==> config.mk <==
export PLATFORM = ihp-sg13g2
export DESIGN_NAME = led_comet_driver
export DESIGN_NICKNAME = d
export VERILOG_FILES = /design/src/rtl/led_comet_driver.sv
export SDC_FILE = /design/constraint.sdc
export NUM_CORES = 1
export LEC_CHECK = 0
export ABC_AREA = 1
export BUFFER_PORTS_ARGS = -buffer_cell sg13g2_buf_1
export CORE_UTILIZATION = 55
export CTS_CLUSTER_DIAMETER = 120
export CTS_CLUSTER_SIZE = 7
export DETAILED_ROUTE_END_ITERATION = 10
export PLACE_DENSITY = 0.76
export SLEW_MARGIN = 25
export SYNTH_ARGS = -nofsm -noshare
export SYNTH_HDL_FRONTEND = slang
export SYNTH_SLANG_ARGS = --single-unit
==> constraint.sdc <==
create_clock -name clk -period 1.46 [get_ports clk]
set_input_delay 0.146 -clock clk [delete_from_list [all_inputs] [get_ports clk]]
set_output_delay 0.146 -clock clk [all_outputs]
set_load 0.02 [all_outputs]
==> src/rtl/led_comet_driver.sv <==
`default_nettype none
// ============================================================================
// Module   : led_comet_driver
// Brief    : Comet head sweeping N_LED outputs with a PWM-dimmed fading trail.
//            Optional ping-pong behaviour compiled in by LED_COMET_BOUNCE_EN.
// Revision : 1.0 - initial release
// ============================================================================
module led_comet_driver #(
  parameter int N_LED       = 8,
  parameter int STEP_CYCLES = 300,
  parameter int PWM_MAX     = 8,
  parameter int DECAY       = 2
) (
  input  logic                     clk,
  input  logic                     rst,
  input  logic                     en,
  input  logic                     dir,
  input  logic                     bounce,
  output logic [N_LED-1:0]         led_out,
  output logic [$clog2(N_LED)-1:0] head,
  output logic                     step_pulse
);

  localparam int c_head_w = $clog2(N_LED);
  localparam int c_duty_w = $clog2(PWM_MAX + 1);
  localparam int c_step_w = (STEP_CYCLES > 1) ? $clog2(STEP_CYCLES) : 1;

  localparam logic [c_head_w-1:0] c_head_last = c_head_w'(N_LED - 1);
  localparam logic [c_step_w-1:0] c_step_last = c_step_w'(STEP_CYCLES - 1);
  localparam logic [c_duty_w-1:0] c_pwm_max   = c_duty_w'(PWM_MAX);
  localparam logic [c_duty_w-1:0] c_decay     = c_duty_w'(DECAY);

  logic [c_step_w-1:0] r_step_cnt;
  logic [c_duty_w-1:0] r_pwm_cnt;
  logic [c_duty_w-1:0] r_duty [N_LED];
  logic [c_head_w-1:0] r_head;
  logic                r_cur_dir;
  logic [N_LED-1:0]    r_led_out;
  logic                r_step_pulse;

  logic                w_step;
  logic [c_head_w-1:0] w_head_inc;
  logic [c_head_w-1:0] w_head_dec;
  logic [c_head_w-1:0] w_next_head;
  logic                w_next_dir;
  logic [c_duty_w-1:0] w_duty_dec [N_LED];

  assign w_step     = en && (r_step_cnt == c_step_last);
  assign led_out    = r_led_out;
  assign head       = r_head;
  assign step_pulse = r_step_pulse;

  // Step-rate divider: holds while paused so a pending step fires on resume
  always_ff @(posedge clk or posedge rst) begin
    if (rst) begin
      r_step_cnt <= '0;
    end else if (w_step) begin
      r_step_cnt <= '0;
    end else if (en) begin
      r_step_cnt <= r_step_cnt + c_step_w'(1);
    end
  end

  always_ff @(posedge clk or posedge rst) begin
    if (rst) begin
      r_pwm_cnt <= '0;
    end else if (r_pwm_cnt == c_pwm_max) begin
      r_pwm_cnt <= '0;
    end else begin
      r_pwm_cnt <= r_pwm_cnt + c_duty_w'(1);
    end
  end

  always_comb begin
    w_head_inc  = (r_head == c_head_last) ? '0 : r_head + c_head_w'(1);
    w_head_dec  = (r_head == '0) ? c_head_last : r_head - c_head_w'(1);
    w_next_head = dir ? w_head_dec : w_head_inc;
    w_next_dir  = dir;
`ifdef LED_COMET_BOUNCE_EN
    // Ping-pong follows the stored direction and reflects off either end
    if (bounce) begin
      w_next_dir = r_cur_dir;
      if (!r_cur_dir) begin
        if (r_head == c_head_last) begin
          w_next_head = c_head_last - c_head_w'(1);
          w_next_dir  = 1'b1;
        end else begin
          w_next_head = r_head + c_head_w'(1);
        end
      end else begin
        if (r_head == '0) begin
          w_next_head = c_head_w'(1);
          w_next_dir  = 1'b0;
        end else begin
          w_next_head = r_head - c_head_w'(1);
        end
      end
    end
`endif
  end

`ifndef LED_COMET_BOUNCE_EN
  logic w_unused;
  assign w_unused = bounce ^ r_cur_dir;
`endif

  always_comb begin
    for (int i = 0; i < N_LED; i++) begin
      if (32'(r_duty[i]) >= DECAY) begin
        w_duty_dec[i] = r_duty[i] - c_decay;
      end else begin
        w_duty_dec[i] = '0;
      end
    end
  end

  always_ff @(posedge clk or posedge rst) begin
    if (rst) begin
      r_head       <= '0;
      r_cur_dir    <= 1'b0;
      r_step_pulse <= 1'b0;
      for (int i = 0; i < N_LED; i++) begin
        r_duty[i] <= '0;
      end
    end else begin
      r_step_pulse <= w_step;
      if (w_step) begin
        r_head    <= w_next_head;
        r_cur_dir <= w_next_dir;
        for (int i = 0; i < N_LED; i++) begin
          r_duty[i] <= (c_head_w'(i) == w_next_head) ? c_pwm_max : w_duty_dec[i];
        end
      end
    end
  end

  always_ff @(posedge clk or posedge rst) begin
    if (rst) begin
      r_led_out <= '0;
    end else begin
      for (int i = 0; i < N_LED; i++) begin
        r_led_out[i] <= (r_pwm_cnt < r_duty[i]);
      end
    end
  end

endmodule
`default_nettype wire

==> flow_summary.ini, run 1 <==
[status]
status = completed

[run]
drv_cap = 0

[floorplanning]
taps = 0
core_um2 = 7800
die_y_um = 125
row_count = 23
die_x_um = 125
start_util_pct = 57.3
io_pins = 17
dieArea_um2 = 15700

[cells_and_area]
areaGrowthSynthToFinish_pct = 7.59
drive_above_1_share_pct = 8.16
regArea_um2 = 2400
fin_area_um2 = 4810
antenna_cells = 0
fillers = 424
finalNonFillerCells = 331
multi_input_area_um2 = 1810
fin_nets = 331

[critical_path]
crit_family = simple AND/OR/NAND/NOR gates
crit_chain = nand3_1 > nor2_1 > nand2_2 > buf_1 > nor2_2 > xnor2_1 > a21oi_1
path_class = reg -> reg
crit_required_ps = 1570
critPathLaunchType = register
crit_path_end_kind = register
max_stage_delay_ps = 230
critical-path-slowest-cell = dfrbpq_1
cp_max_fo = 7
r2r_slack_ps = 350
critPathBufInv = 1
cp.arrival_ps = 1220

[yosys]
mappedNetlistNets = 293
ys_ff_latch = 49
yosys_most_used_dff = dfrbpq_1
synth_most_common_cell = nand2_1
syn_avg_cell_area_um2 = 15.5
synth_area_um2 = 4470
synth_top_area_share_pct = 53.7
synth_top_area_cell = dfrbpq_1
synth_seq_area_share_pct = 53.7
synthCells = 288
synthTopCellsByArea = dfrbpq_1 54%, nand2_1 11%, o21ai_1 5.7%, nand3_1 5.1%, xnor2_1 4.2%
ys_warn_count = 1
synth.distinct_cells = 22
synthTopCellsByCount = 66 x nand2_1, 49 x dfrbpq_1, 29 x inv_1

[clock_network]
postCtsHoldBufs = 0
numCtsBuffers = 9
cts.reportedPaths.clkPinSlew_ps = 50
htreeDepth = 3
cts_resized = 0
cts.path.max_buffers = 2
clock_latency_ps = 230
cts_tree = done
ctsRootBufferMaster = buf_4
cts_setup_buffers = 0
cts_sinks = 49

[place]
numPortBuffers = 15
place_area_um2 = 4640
place_hpwl_mm = 5.07
place_inst = 315
gp_congestion = 0.468

[global_routing]
grt_pass1_vias = 1954
antenna_found_initial = 0
grt-ovfl-total = 0
grt_use_total_pct = 6.47
grt_max_degree = 9
grt_pass1_wl_mm = 11.4

[timing]
finalHoldViolCount = 0
tightest_slew_ps = 222
holdWs_ps = 114
slew_headroom_pct = 91.1
fin_crit_sh_pct = 76.1
max_freq_ghz = 0.900
rsz0062_at_grt = no
setup_viol = 0
finalCriticalPeriod_ps = 1110
fin_worst_skew_ps = 4.17
fin_setup_tns_ps = 0
drv_fanout = 0
slew_viol_final = 0

[pwr]
power_mw = 2.73
p_per_area_nw_per_um2 = 567
p_leak_nw = 206
vdd.ir_drop.worst_uv = 4190

[hold_path]
holdCritPathClass = in -> reg

[drt]
vias = 1963
wire_per_inst_um = 20.5
drc = 0
antenna_left = 0
vias_per_cell = 5.93
drt_iter0_markers = 76
dr.pass1.iters = 4
drt-total-wl_mm = 6.77
-- metal layers --
layer | GRT usage, % | vias to the layer above | routed length [um]
Metal3 | 9.88 | 38 | 2990
Metal5 | 0 | - | 0
Metal1 | - | 1049 | -
Metal2 | 16.9 | 876 | 3630
Metal4 | 0 | 0 | 152
-- registers in the layout, summed over array words and instances, names as in the netlist --
| register | flops |
|---|---|
| r_step_cnt | 9 |
| r_duty | 24 |
| head | 3 |
| r_pwm_cnt | 4 |
| led_out | 8 |
| step_pulse | 1 |
-- metrics by stage --
| stage | setup WS [ps] | util, % |
|---|---|---|
| final | 349 | 61.7 |
| after global routing | 180 | 61.7 |
| after CTS | 345 | 61.7 |
| after detailed placement | 292 | 59.5 |
| after global placement | 316 | 59.5 |
| after floorplan | 249 | - |
-- kinds of logic (layout without fill, tap and decap cells) --
logic type                count (synthesis)  in the layout  synth area share, %
AOI/OAI and AO/OA                        47             47                 9.65
xor gates and xnor gates                 17             17                 5.52
buffers and inverters                    38             81                 5.76
DFF                                      49             49                 53.7
and+or+nand+nor                         137            137                 25.4
-- worst reg2reg max path: cells and delay by family (launching register included) --
kind	cells	stage delay [ps]
AOI/OAI and AO/OA	1	80
and+or+nand+nor	4	460
buffers and inverters	1	160
xor gates and xnor gates	1	70
DFF	1	230
-- layout by cell type (no fill, tap or decap), types with 3 or more instances in the layout --
master    instances
a21oi_1          16
a22oi_1           3
buf_1            29
buf_2             5
buf_4             9
dfrbpq_1         49
inv_1            36
nand2_1          66
nand2_2           3
nand3_1          25
nand3b_1          7
nor2_1           19
nor2_2            8
nor3_1            4
o21ai_1          28
xnor2_1          13
xor2_1            4
-- worst paths after layout --
| check | cells past startpoint | start | endpoint |
|---|---|---|---|
| worst max-delay path | 7 | r_step_cnt[0]$_DFFE_PP0P_ | r_duty[6]$_DFFE_PP0P_ |
| worst min-delay path | 2 | en | r_step_cnt[0]$_DFFE_PP0P_ |
| worst max register to register | 7 | r_step_cnt[0]$_DFFE_PP0P_ | r_duty[6]$_DFFE_PP0P_ |
| worst min register to register | 2 | r_duty[15]$_DFFE_PP0P_ | r_duty[15]$_DFFE_PP0P_ |
| max in group asynchronous | 4 | rst | r_step_cnt[1]$_DFFE_PP0P_ |
| min in group asynchronous | 2 | rst | r_duty[26]$_DFFE_PP0P_ |
-- final cells by class --
class	instances	area share, %
clock buffers	9	2.71
repair buffers	34	5.32
clock inverters	7	0.792
inverters	31	3.58
flip-flops and latches	49	49.9
multi-input cells	201	37.7
-- power by group --
group          switching, mW  internal, mW
Clock                  0.304         0.242
Combinational         0.0905        0.0828
Sequential            0.0646          1.95
Power figures use the tool's default switching activity.
==> inputs of run 2 (changes only) <==
Settings changed: ABC_AREA 1 to 0.
Clock period 1.46 ns to 1.1 ns, I/O delays scaled along.
==> flow_summary.ini, run 2 <==
[place]
place_hpwl_mm = 4.84
numPortBuffers = 15
place_inst = 300
gp_congestion = 0.482

[timing]
finalCriticalPeriod_ps = 1070
tightest_slew_ps = 297
fin_worst_skew_ps = 5.00
holdWs_ps = 125
slew_headroom_pct = 88.1
slew_viol_final = 0
fin_crit_sh_pct = 97.1
max_freq_ghz = 0.936
setup_viol = 0
drv_fanout = 0
finalHoldViolCount = 0
rsz0062_at_grt = yes

[cells_and_area]
fin_nets = 318
final_cell_mix = 49 x dfrbpq_1, 42 x o21ai_1, 41 x buf_1, 27 x inv_1, 26 x nand2_1
final_common_cell = dfrbpq_1
areaGrowthSynthToFinish_pct = 10.6
finalNonFillerCells = 318
top_register = r_duty
drive_above_1_share_pct = 6.60
fillers = 403
antenna_cells = 0
largest_register_ffs = 24

[yosys]
synth_seq_area_share_pct = 54.4
ys_ff_latch = 49
synth_top_area_share_pct = 54.4
synth_most_common_cell = dfrbpq_1
syn_avg_cell_area_um2 = 16.9
ys_warn_count = 1
synthCells = 261
synthTopCellsByCount = 49 x dfrbpq_1, 42 x o21ai_1, 26 x nand2_1
mappedNetlistNets = 266
yosys_most_used_dff = dfrbpq_1
synth_area_um2 = 4410
synth.distinct_cells = 26
synth_top_area_cell = dfrbpq_1
synthTopCellsByArea = dfrbpq_1 54%, o21ai_1 8.6%, nand2_1 4.3%, a21oi_1 3.7%, nor2_1 2.6%

[critical_path]
cp_max_fo = 8
path_class = reg -> reg
critPathLaunchType = register
crit_required_ps = 1190
crit_path_end_kind = register
cp.arrival_ps = 1160
max_stage_delay_ps = 210
critical-path-slowest-cell = or4_1
crit_chain = nand4_1 > or4_1 > buf_8 > inv_8 > buf_8 > nand4_1 > o21ai_1

[global_routing]
grt-ovfl-total = 0
antenna_found_initial = 0
grt_pass1_vias = 1942
grt_max_degree = 9
grt_pass1_wl_mm = 10.9
grt_use_total_pct = 6.19

[clock_network]
ctsRootBufferMaster = buf_4
postCtsHoldBufs = 0
cts.path.max_buffers = 2
cts_sinks = 49
numCtsBuffers = 9
htreeDepth = 3
cts.reportedPaths.clkPinSlew_ps = 50
cts_tree = done
clock_latency_ps = 230

[pwr]
vdd.ir_drop.worst_uv = 6860
p_leak_nw = 204
p_per_area_nw_per_um2 = 933
power_mw = 4.55

[drt]
wire_per_inst_um = 20.5
wl_metal4_um = 91
dr.pass1.iters = 4
vias = 1922
antenna_left = 0
metal3WireLength_mm = 2.86
drc = 0
wl_metal2_mm = 3.57
drt-total-wl_mm = 6.52
vias_per_cell = 6.04
drt_iter0_markers = 67

[floorplanning]
start_util_pct = 56.8
taps = 0
core_um2 = 7760
die_y_um = 125
die_x_um = 125
dieArea_um2 = 15500
row_count = 23
io_pins = 17

[status]
status = completed

[hold_path]
holdCritPathClass = in -> reg

[run]
drv_cap = 0
==> run 2: cell count changes in the layout (fill, tap and decap cells not counted), moves of 8 or more <==
cell     change
buf_1       +12
inv_1        -9
nand2_1     -40
nand3_1     -14
nand4_1      +9
nor2_2       -8
o21ai_1     +14
==> run 2: final cells by class <==
cell class	count	area, um^2	area share [%]
clock inverters	7	38.1	0.781
multi-input cells	180	1730	35.4
repair buffers	51	452	9.26
flip-flops and latches	49	2400	49.2
clock buffers	9	131	2.68
inverters	22	134	2.75
==> run 2: what timing repair did <==
action                                  CTS  global route
endpoints found under the hold margin     0             0
resized for setup                         0             3
setup buffers                             0             2
endpoints found under the setup margin    0            19
==> run 2: kinds of logic after synthesis <==
logic type             count (synthesis)  share of synthesized area, %
XOR/XNOR                              14                          4.61
AO/OA/AOI/OAI                         73                          15.9
flip-flops                            49                          54.4
AND/OR/NAND/NOR                       90                          17.4
buffers and inverters                 32                          6.50
multiplexers                           3                          1.23
==> run 2: path summary, 6_finish.rpt <==
kind                                            from                         to  slack [ps]  cells past startpoint
setup / recovery           r_step_cnt[5]$_DFFE_PP0P_     r_duty[22]$_DFFE_PP0P_          30                      7
hold / removal                                    en  r_step_cnt[0]$_DFFE_PP0P_         120                      3
hold reg to reg            r_step_cnt[7]$_DFFE_PP0P_  r_step_cnt[7]$_DFFE_PP0P_         300                      1
min in group asynchronous                        rst      r_duty[9]$_DFFE_PP0P_         140                      2
max in group asynchronous                        rst       led_out[7]$_DFF_PP0_         590                      4
setup reg to reg           r_step_cnt[5]$_DFFE_PP0P_     r_duty[22]$_DFFE_PP0P_          30                      7
==> run 2: power breakdown <==
part           switching, mW  internal, mW
registers              0.167          2.85
clock network          0.392         0.321
logic                  0.473         0.353
==> run 2: through the flow <==
stage	setup WS, ps	util [%]	TNS (ps)	cell area [um^2]
2_1_floorplan	141	-	0	4410
5_1_grt	-50.2	62.9	-421	4880
6_report	31.6	62.9	0	4880
3_5_place_dp	32.5	60.3	0	4680
3_3_place_gp	28.5	60.3	0	4680
4_1_cts	8.99	62.5	0	4850
==> run 2: critical path, delay by kind of cell (launching register included) <==
| family | cells | cell delay (ps) |
|---|---|---|
| AOI/OAI and AO/OA | 1 | 70 |
| and+or+nand+nor | 3 | 450 |
| DFF | 1 | 190 |
| buffers and inverters | 3 | 220 |
==> run 2: metal layers <==
layer / vias up / GRT usage, % / part of all wire, %
Metal1: 1049 / - / -
Metal2: 848 / 16.2 / 55
Metal3: 25 / 9.46 / 44
Metal4: 0 / 0 / 1.4
Metal5: - / 0 / 0
==> inputs of run 3 (changes only) <==
Settings changed: CAP_MARGIN from default to 20, CORE_ASPECT_RATIO from default to 2.
==> flow_summary.ini, run 3 (synthesis results as in run 2) <==
[pwr]
share_seq_of_total_power_pct = 65.1
p_switching_mw = 1.08
switching_share_pct = 23.3
vdd.ir_drop.worst_uv = 6410
power_frac_comb_pct = 19.6
intPower_mw = 3.55
p_leak_nw = 203
p_per_area_nw_per_um2 = 919
power_mw = 4.64
clkPwrFrac_pct = 15.3

[place]
dp_slack_ps = -22.1
place_hpwl_mm = 5.68
gp_congestion = 0.463
numPortBuffers = 15

[global_routing]
grt_pass1_wl_mm = 12.3
grt-ovfl-total = 0
antenna_found_initial = 0
grt_use_total_pct = 7.17
grt_pass1_vias = 2010
grt_max_degree = 9

[cells_and_area]
areaGrowthSynthToFinish_pct = 14.3
antenna_cells = 0
largest_register_ffs = 24
final_cell_mix = 48 x dfrbpq_1, 42 x o21ai_1, 41 x buf_1, 27 x inv_1, 24 x nand2_1
fin_nets = 324
final_common_cell = dfrbpq_1
drive_above_1_share_pct = 10.2
multi_input_area_um2 = 1750
regArea_um2 = 2400
fillers = 401
top_register = r_duty

[timing]
drv_fanout = 0
slew_viol_final = 0
finalWorstSetupSlack_ps = -43.7
finalHoldViolCount = 0
slew_headroom_pct = 90.5
fin_crit_sh_pct = 104
setup_viol = 8
rsz0062_at_grt = yes
tightest_slew_ps = 237
fin_worst_skew_ps = 6.64
finalCriticalPeriod_ps = 1140
max_freq_ghz = 0.874

[critical_path]
path_class = reg -> reg
max_stage_delay_ps = 240
cp.arrival_ps = 1250
crit_chain = nand4_1 > or4_1 > buf_8 > inv_16 > buf_16 > nand3_1 > o21ai_1
crit_path_end_kind = register
critPathLaunchType = register
crit_required_ps = 1210
cp_max_fo = 7
critical-path-slowest-cell = or4_1

[drt]
antenna_left = 0
vias_per_cell = 6.38
drc = 0
vias = 2067
dr.pass1.iters = 4
drt_iter0_markers = 165
drt-total-wl_mm = 7.32
wire_per_inst_um = 22.6

[clock_network]
numCtsBuffers = 9
ctsRootBufferMaster = buf_4
cts_sinks = 49
cts_tree = done
clock_latency_ps = 230
htreeDepth = 3
cts.reportedPaths.clkPinSlew_ps = 50
cts.path.max_buffers = 2
postCtsHoldBufs = 0

[floorplanning]
taps = 0
row_count = 33
start_util_pct = 56.3
core_um2 = 7840
die_x_um = 98.3
io_pins = 17
dieArea_um2 = 15900
die_y_um = 162

[hold_path]
holdCritPathClass = in -> reg

[status]
failed_checks = negative setup slack
status = finished, violations left

[run]
drv_cap = 0
[run 3: cell count changes in the layout (fill, tap and decap cells not counted), moves of 2 or more]
cell and change:
buf_16 +2, buf_2 +5, nand2_2 +2, nand2_1 -2
[run 3: timing repair]
action                     4_1_cts  5_1_grt
setup endpoints to repair       15       24
resized for setup                4       15
setup buffers                    1        2
pin swaps                        2       11
[run 3: critical path: cells and delay by family (launching register included)]
kind	cells	cell delay (ps)
buffers and inverters	3	220
flip-flops	1	200
AND/OR/NAND/NOR	3	490
AO/OA/AOI/OAI	1	110
[run 3: path summary, 6_finish.rpt]
check | start | end | slack, ps | cells after the start
max reg2reg | r_step_cnt[5]$_DFFE_PP0P_ | r_duty[10]$_DFFE_PP0P_ | -40 | 7
min | en | r_step_cnt[0]$_DFFE_PP0P_ | 160 | 3
min reg2reg | r_pwm_cnt[0]$_DFF_PP0_ | r_pwm_cnt[0]$_DFF_PP0_ | 300 | 1
min in group asynchronous | rst | led_out[1]$_DFF_PP0_ | 240 | 3
max in group asynchronous | rst | r_duty[13]$_DFFE_PP0P_ | 650 | 4
max | r_step_cnt[5]$_DFFE_PP0P_ | r_duty[10]$_DFFE_PP0P_ | -40 | 7
[run 3: layout make-up]
type / count / area share (%)
Sequential cell: 49 / 47.6
Clock buffer: 9 / 2.59
Timing Repair Buffer: 57 / 11.4
Clock inverter: 7 / 0.756
Multi-Input combinational cell: 180 / 34.7
Inverter: 22 / 2.99
[run 3: per-layer routing]
| metal | up-vias | global-route usage (%) | routed length (um) |
|---|---|---|---|
| Metal5 | - | 0 | 0 |
| Metal4 | 0 | 0.334 | 492 |
| Metal3 | 99 | 8.38 | 2380 |
| Metal2 | 905 | 21.5 | 4440 |
| Metal1 | 1063 | - | - |
[run 3: power groups by stage]
stage / sequential (mW) / combinational [mW] / clock (mW)
6_report: 3.02 / 0.907 / 0.711
4_1_cts: 3.01 / 0.876 / 0.731
5_1_grt: 3.05 / 1.01 / 0.794
3_3_place_gp: 3.04 / 0.839 / 0
2_1_floorplan: 3.07 / 0.546 / 0
3_5_place_dp: 3.05 / 0.863 / 0
[run 3: per-stage QoR]
step | TNS [ps] | util, % | cell area [um^2] | std cells | hold slack, ps
detailed placement | -114 | 59.9 | 4700 | 305 | 292
global route | -1470 | 64.3 | 5040 | 324 | 147
finish | -127 | 64.3 | 5040 | 324 | 156
floorplan | 0 | - | 4410 | 261 | 183
CTS | -37.5 | 62.3 | 4890 | 322 | 133
global placement | 0 | 59.9 | 4700 | 305 | 282
